<file path="src/rtl/i2c_seq.sv">
// i2c_seq: table-driven I2C command sequencer.
//
// Walks an external synchronous command table from entry 0 after start_i,
// issuing WRITE/READ commands to an I2C master, inserting programmable delays,
// retrying NACKed transfers up to RETRIES extra times, and stopping at an END
// entry, after the last table entry, or on the first unrecoverable NACK.
//
// Ports:
//   clk_i, rst_ni        clock, asynchronous active-low reset
//   start_i              start pulse, honoured only while idle
//   busy_o, done_o       busy level, one-cycle completion pulse
//   err_o, err_idx_o     sticky abort flag and aborting entry index
//   tbl_addr_o           table index; tbl_data_i valid one cycle later
//   tbl_data_i           {op[1:0], daddr[6:0], addr[7:0], data[7:0]}
//   rd_val_o, rd_data_o  read result pulse and last read byte
//   m_*_o / m_rdy_i      command handshake towards the master
//   m_rsp_*_i / m_rsp_rdy_o  response handshake from the master
module i2c_seq #(
    parameter int DEPTH    = 16,
    parameter int RETRIES  = 3,
    parameter int DLY_UNIT = 1000,
    localparam int IW      = $clog2(DEPTH)
) (
    input  logic          clk_i,
    input  logic          rst_ni,
    input  logic          start_i,
    output logic          busy_o,
    output logic          done_o,
    output logic          err_o,
    output logic [IW-1:0] err_idx_o,
    output logic [IW-1:0] tbl_addr_o,
    input  logic [24:0]   tbl_data_i,
    output logic          rd_val_o,
    output logic [7:0]    rd_data_o,
    output logic          m_val_o,
    output logic [6:0]    m_daddr_o,
    output logic [7:0]    m_addr_o,
    output logic [7:0]    m_data_o,
    output logic          m_wen_o,
    input  logic          m_rdy_i,
    input  logic          m_rsp_val_i,
    input  logic          m_rsp_err_i,
    input  logic [7:0]    m_rsp_data_i,
    output logic          m_rsp_rdy_o
);

    localparam int TW = $clog2(RETRIES + 2);
    localparam int PW = $clog2(DLY_UNIT + 1);

    typedef enum logic [2:0] {
        S_IDLE, S_FETCH, S_DECODE, S_ISSUE, S_WAIT_RSP, S_DELAY, S_FINISH
    } state_e;

    typedef enum logic [1:0] {
        OP_WRITE = 2'd0, OP_READ = 2'd1, OP_DELAY = 2'd2, OP_END = 2'd3
    } op_e;

    state_e          state_q, state_d;
    logic [IW-1:0]   idx_q, idx_d;
    logic [TW-1:0]   tries_q, tries_d;
    logic [15:0]     dcnt_q, dcnt_d;
    logic [PW-1:0]   pre_q, pre_d;
    logic [6:0]      daddr_q, daddr_d;
    logic [7:0]      addr_q, addr_d;
    logic [7:0]      data_q, data_d;
    logic            wen_q, wen_d;
    logic            err_q, err_d;
    logic [IW-1:0]   err_idx_q, err_idx_d;
    logic            rd_val_q, rd_val_d;
    logic [7:0]      rd_data_q, rd_data_d;
    logic            advance;

    always_comb begin
        state_d   = state_q;
        idx_d     = idx_q;
        tries_d   = tries_q;
        dcnt_d    = dcnt_q;
        pre_d     = pre_q;
        daddr_d   = daddr_q;
        addr_d    = addr_q;
        data_d    = data_q;
        wen_d     = wen_q;
        err_d     = err_q;
        err_idx_d = err_idx_q;
        rd_val_d  = 1'b0;
        rd_data_d = rd_data_q;
        advance   = 1'b0;

        case (state_q)
            S_IDLE: begin
                if (start_i) begin
                    state_d   = S_FETCH;
                    idx_d     = '0;
                    tries_d   = '0;
                    err_d     = 1'b0;
                    err_idx_d = '0;
                end
            end
            S_FETCH: state_d = S_DECODE;
            S_DECODE: begin
                daddr_d = tbl_data_i[22:16];
                addr_d  = tbl_data_i[15:8];
                data_d  = tbl_data_i[7:0];
                wen_d   = (op_e'(tbl_data_i[24:23]) == OP_WRITE);
                case (op_e'(tbl_data_i[24:23]))
                    OP_WRITE, OP_READ: state_d = S_ISSUE;
                    OP_DELAY: begin
                        dcnt_d  = tbl_data_i[15:0];
                        pre_d   = '0;
                        state_d = S_DELAY;
                    end
                    default: state_d = S_FINISH;
                endcase
            end
            S_ISSUE: begin
                if (m_rdy_i) state_d = S_WAIT_RSP;
            end
            S_WAIT_RSP: begin
                if (m_rsp_val_i) begin
                    if (!m_rsp_err_i) begin
                        if (!wen_q) begin
                            rd_data_d = m_rsp_data_i;
                            rd_val_d  = 1'b1;
                        end
                        advance = 1'b1;
                    end else if (tries_q < TW'(RETRIES)) begin
                        tries_d = tries_q + TW'(1);
                        state_d = S_ISSUE;
                    end else begin
                        err_d     = 1'b1;
                        err_idx_d = idx_q;
                        state_d   = S_FINISH;
                    end
                end
            end
            S_DELAY: begin
                // Leave on the wrap that takes dcnt to zero so N units take
                // exactly N*DLY_UNIT cycles; a zero count leaves at once.
                if (dcnt_q == 16'd0) begin
                    advance = 1'b1;
                end else if (pre_q == PW'(DLY_UNIT - 1)) begin
                    pre_d  = '0;
                    dcnt_d = dcnt_q - 16'd1;
                    if (dcnt_q == 16'd1) advance = 1'b1;
                end else begin
                    pre_d = pre_q + PW'(1);
                end
            end
            S_FINISH: state_d = S_IDLE;
            default:  state_d = S_IDLE;
        endcase

        // The table does not wrap: the last entry always ends the sequence.
        if (advance) begin
            if (idx_q == IW'(DEPTH - 1)) begin
                state_d = S_FINISH;
            end else begin
                idx_d   = idx_q + IW'(1);
                tries_d = '0;
                state_d = S_FETCH;
            end
        end
    end

    always_ff @(posedge clk_i or negedge rst_ni) begin
        if (!rst_ni) begin
            state_q   <= S_IDLE;
            idx_q     <= '0;
            tries_q   <= '0;
            dcnt_q    <= '0;
            pre_q     <= '0;
            daddr_q   <= '0;
            addr_q    <= '0;
            data_q    <= '0;
            wen_q     <= 1'b0;
            err_q     <= 1'b0;
            err_idx_q <= '0;
            rd_val_q  <= 1'b0;
            rd_data_q <= '0;
        end else begin
            state_q   <= state_d;
            idx_q     <= idx_d;
            tries_q   <= tries_d;
            dcnt_q    <= dcnt_d;
            pre_q     <= pre_d;
            daddr_q   <= daddr_d;
            addr_q    <= addr_d;
            data_q    <= data_d;
            wen_q     <= wen_d;
            err_q     <= err_d;
            err_idx_q <= err_idx_d;
            rd_val_q  <= rd_val_d;
            rd_data_q <= rd_data_d;
        end
    end

    assign busy_o      = (state_q != S_IDLE);
    assign done_o      = (state_q == S_FINISH);
    assign err_o       = err_q;
    assign err_idx_o   = err_idx_q;
    assign tbl_addr_o  = idx_q;
    assign rd_val_o    = rd_val_q;
    assign rd_data_o   = rd_data_q;
    assign m_val_o     = (state_q == S_ISSUE);
    assign m_daddr_o   = daddr_q;
    assign m_addr_o    = addr_q;
    assign m_data_o    = data_q;
    assign m_wen_o     = wen_q;
    assign m_rsp_rdy_o = (state_q == S_WAIT_RSP);

endmodule

</file>
<file path="config.mk">
export PLATFORM = ihp-sg13g2
export DESIGN_NAME = i2c_seq
export DESIGN_NICKNAME = d
export VERILOG_FILES = /design/src/rtl/i2c_seq.sv
export SDC_FILE = /design/constraint.sdc
export NUM_CORES = 1
export LEC_CHECK = 0
export ABC_AREA = 1
export BUFFER_PORTS_ARGS = -buffer_cell sg13g2_buf_1
export CORE_MARGIN = 18
export CORE_UTILIZATION = 50
export DETAILED_ROUTE_END_ITERATION = 8
export PLACE_DENSITY = 0.76
export SYNTH_ARGS = -nofsm -noshare
export SYNTH_HDL_FRONTEND = slang
export SYNTH_SLANG_ARGS = --single-unit
</file>
<file path="constraint.sdc">
create_clock -name clk_i -period 1.2 [get_ports clk_i]
set_input_delay 0 -clock clk_i [delete_from_list [all_inputs] [get_ports clk_i]]
set_output_delay 0 -clock clk_i [all_outputs]
set_load 0.02 [all_outputs]
</file>
==> flow_metrics.py <==
metrics = {
    "worst_setup_path": {
        "cp.required_ns": 1.40,
        "reg2reg_depth": 10,
        "r2r_start": "dcnt_q[11]$_DFFE_PN0P_",
        "crit_fanout": 6,
        "worstPathArrival_ns": 1.44,
        "startpoint_type": "flop",
        "r2r_setup_slack_ns": -0.04,
        "endpoint_kind": "flop",
        "worstReg2RegEnd": "dcnt_q[2]$_DFFE_PN0P_",
        "critPathKind": "reg -> reg",
    },
    "detailed_routing": {
        "vias_per_cell": 5.64,
        "drt_iter0_drc": 186,
        "num_vias": 3793,
        "wl_mm": 14.8,
        "drt-wirelength-per-cell_um": 22.0,
        "drc_errors": 0,
        "drt_pass1_iterations": 4,
        "final_antenna_net_count": 0,
    },
    "global_route": {
        "grt_pass1_vias": 3909,
        "grt_usage_pct": 8.84,
        "grt_pass1_wl_mm": 24.2,
        "grt_max_degree": 17,
        "antenna_found_initial": 0,
        "grt_overflow_total": 0,
    },
    "yosys": {
        "synth_ff_type": "dfrbpq_1",
        "ys_seq_area_share_pct": 52.9,
        "netlist-cell-type-count": 26,
        "synth_most_common_cell": "nand2_1",
        "yosysTopAreaCell": "dfrbpq_1",
        "netlist_area_sq_um": 6860,
        "syn_nets": 477,
        "ys_ff_latch": 74,
        "ys_warn_count": 1,
        "synth_top_area_share_pct": 52.9,
        "ys_top_cells_by_area": "dfrbpq_1 53%, nand2_1 8.9%, o21ai_1 5.7%",
        "synthTopCellsByCount": "84 x nand2_1, 74 x dfrbpq_1, 47 x inv_1",
        "syn_inst": 438,
        "syn_area_per_cell_sq_um": 15.7,
    },
    "timing": {
        "whs_ns": 0.218,
        "skew_ns": 0.00726,
        "rsz0062_at_grt": "true",
        "fin_crit_ns": 1.24,
        "period_share_pct": 104,
        "maxSlewHeadroom_pct": 89.8,
        "max_freq_mhz": 804,
        "drv_fanout": 1,
        "setup_viol": 23,
        "slew_viol_final": 0,
        "tightest_slew_ns": 0.255,
        "hold_violations": 0,
        "fin_ws_ns": -0.0431,
    },
    "floorplanning": {
        "die_h_um": 153,
        "core_sq_um": 13200,
        "fp.dieW_um": 153,
        "start_util_pct": 51.9,
        "taps": 0,
        "die_area_sq_um": 23400,
        "num_io_pins": 85,
        "row_count": 30,
    },
    "final_layout": {
        "insertedDiodeCount": 0,
        "fin_util_pct": 71.1,
        "nNetsFinal": 708,
        "layout-drive-gt1-share_pct": 16.3,
        "syn2layout_area_growth_pct": 37.2,
        "fin_cells": 673,
    },
    "flow_run": {
        "cap_violations": 0,
    },
    "power_and_ir_drop": {
        "p_sw_uw": 2730,
        "vdd.ir_drop.worst_v": 0.0200,
        "power_frac_comb_pct": 31.6,
        "seqPwrFrac_pct": 51.0,
        "power_frac_clock_pct": 17.4,
        "power.internal_uw": 6950,
        "p_leak_uw": 0.305,
        "p_sw_share_pct": 28.2,
        "power.density_nw_per_um2": 1030,
    },
    "clock_network": {
        "clk_latency_ns": 0.33,
        "cts_buffers": 17,
        "clkTransAtPathRegs_ns": 0.03,
        "cts_root_buffer": "buf_4",
        "clock_path_buffers": 2,
        "cts-htree-levels": 4,
        "clkSinkCount": 74,
        "cts_tree": "done",
    },
    "status": {
        "outcome": "complete, but fails checks",
        "violations": "max-fanout violations, negative setup slack",
    },
    "place": {
        "dp.cells": 595,
        "portBuffers": 84,
        "place.gp.congestion": 0.541,
        "hpwlAfterDp_mm": 10.7,
    },
    "worst_hold_path": {
        "hp-class": "in -> reg",
        "hp-start": "m_rsp_data_i[2]",
        "hold_depth": 3,
        "hold_end": "rd_data_o[2]$_DFFE_PN0P_",
    },
}
-- critical path, cell delays in order (launching register included) --
cell and delay [ns]:
dfrbpq_2 0.19, nor2_2 0.06, nand3_1 0.13, nor2_2 0.11, nand3b_1 0.17, nor2_2 0.10, nor2b_2 0.06, nand2_2 0.09
buf_2 0.11, nand2_1 0.05, o21ai_1 0.04
-- worst max-delay path by stage --
stage	endpoint	slack, ns	cells past startpoint	from
final	dcnt_q[2]$_DFFE_PN0P_	-0.04	10	dcnt_q[11]$_DFFE_PN0P_
after global routing	tbl_addr_o[3]$_DFF_PN0_	-0.15	9	dcnt_q[11]$_DFFE_PN0P_
after CTS	dcnt_q[3]$_DFFE_PN0P_	-0.02	10	dcnt_q[0]$_DFFE_PN0P_
after detailed placement	dcnt_q[13]$_DFFE_PN0P_	-0.16	9	state_q[1]$_DFFE_PN0P_
after global placement	dcnt_q[13]$_DFFE_PN0P_	-0.15	9	state_q[1]$_DFFE_PN0P_
after floorplan	state_q[0]$_DFFE_PN0P_	-0.003	11	state_q[2]$_DFFE_PN0P_
-- cell type report --
cell class	instances	area (sq um)
fill	621	3820
clock inverter	6	32.7
sequential	74	3640
clock buffer	17	392
timing repair buffer	228	2140
multi-input combinational	300	2930
inverter	48	272
-- registers in the layout (all words and copies together) (netlist names) --
name and count:
m_addr_o 8, tbl_addr_o 4, pre_q 10, dcnt_q 16, rd_data_o 8, rd_val_o 1
state_q 3, tries_q 3, m_daddr_o 7, m_data_o 8, m_wen_o 1, err_o 1
err_idx_o 4
-- metrics by stage --
step	setup TNS (ns)	worst slack, ns	power [uW]	cell area, sq um
6_report	-0.436	-0.0431	9670	9410
5_1_grt	-4.06	-0.152	10200	9410
4_1_cts	-0.0900	-0.0216	9550	9250
3_5_place_dp	-1.65	-0.163	7650	8030
3_3_place_gp	-0.705	-0.149	7550	8030
2_1_floorplan	-0.00322	-0.00322	6650	6880
-- timing repair --
item                                    4_1_cts  5_1_grt
endpoints found under the setup margin       38       56
hold buffers                                 39        0
hold endpoints to repair                     54        0
pin swaps                                    10       19
setup buffers                                13        4
resized for setup                            22       42
cloned                                        0        0
-- layout by cell type (no fill, tap or decap), types with 6 or more instances in the layout --
cell,instances
a21oi_1,26
a22oi_1,6
buf_1,161
buf_2,21
buf_8,21
dfrbpq_1,65
dfrbpq_2,9
dlygate4sd3_1,38
inv_1,48
inv_2,6
mux2_1,20
nand2_1,62
nand2_2,25
nand2b_1,7
nand3_1,23
nor2_1,36
nor2_2,14
nor3_1,6
o21ai_1,43
xnor2_1,6
-- power groups by stage --
stage	Combinational, uW	Sequential [uW]	Clock, uW
after floorplan	1460	5190	0
final	3060	4930	1680
after global placement	2670	4880	0
after global routing	3370	5000	1820
after detailed placement	2730	4920	0
after CTS	2920	4910	1720
-- cells by family after synthesis --
family                 Yosys count  synth area share [%]
multiplexers                    20                  5.29
AO/OA/AOI/OAI                   81                  11.0
XOR/XNOR                         6                  1.27
buffers and inverters           64                  6.69
flip-flops                      74                  52.9
AND/OR/NAND/NOR                193                  22.9
-- per-layer routing --
metal	track usage, %	vias to the layer above	routed length (um)
Metal5	0	-	0
Metal4	0.333	0	637
Metal1	-	1961	-
Metal3	12.6	110	6090
Metal2	23.9	1722	8090
Note: power is estimated with default switching activity, not from simulation.
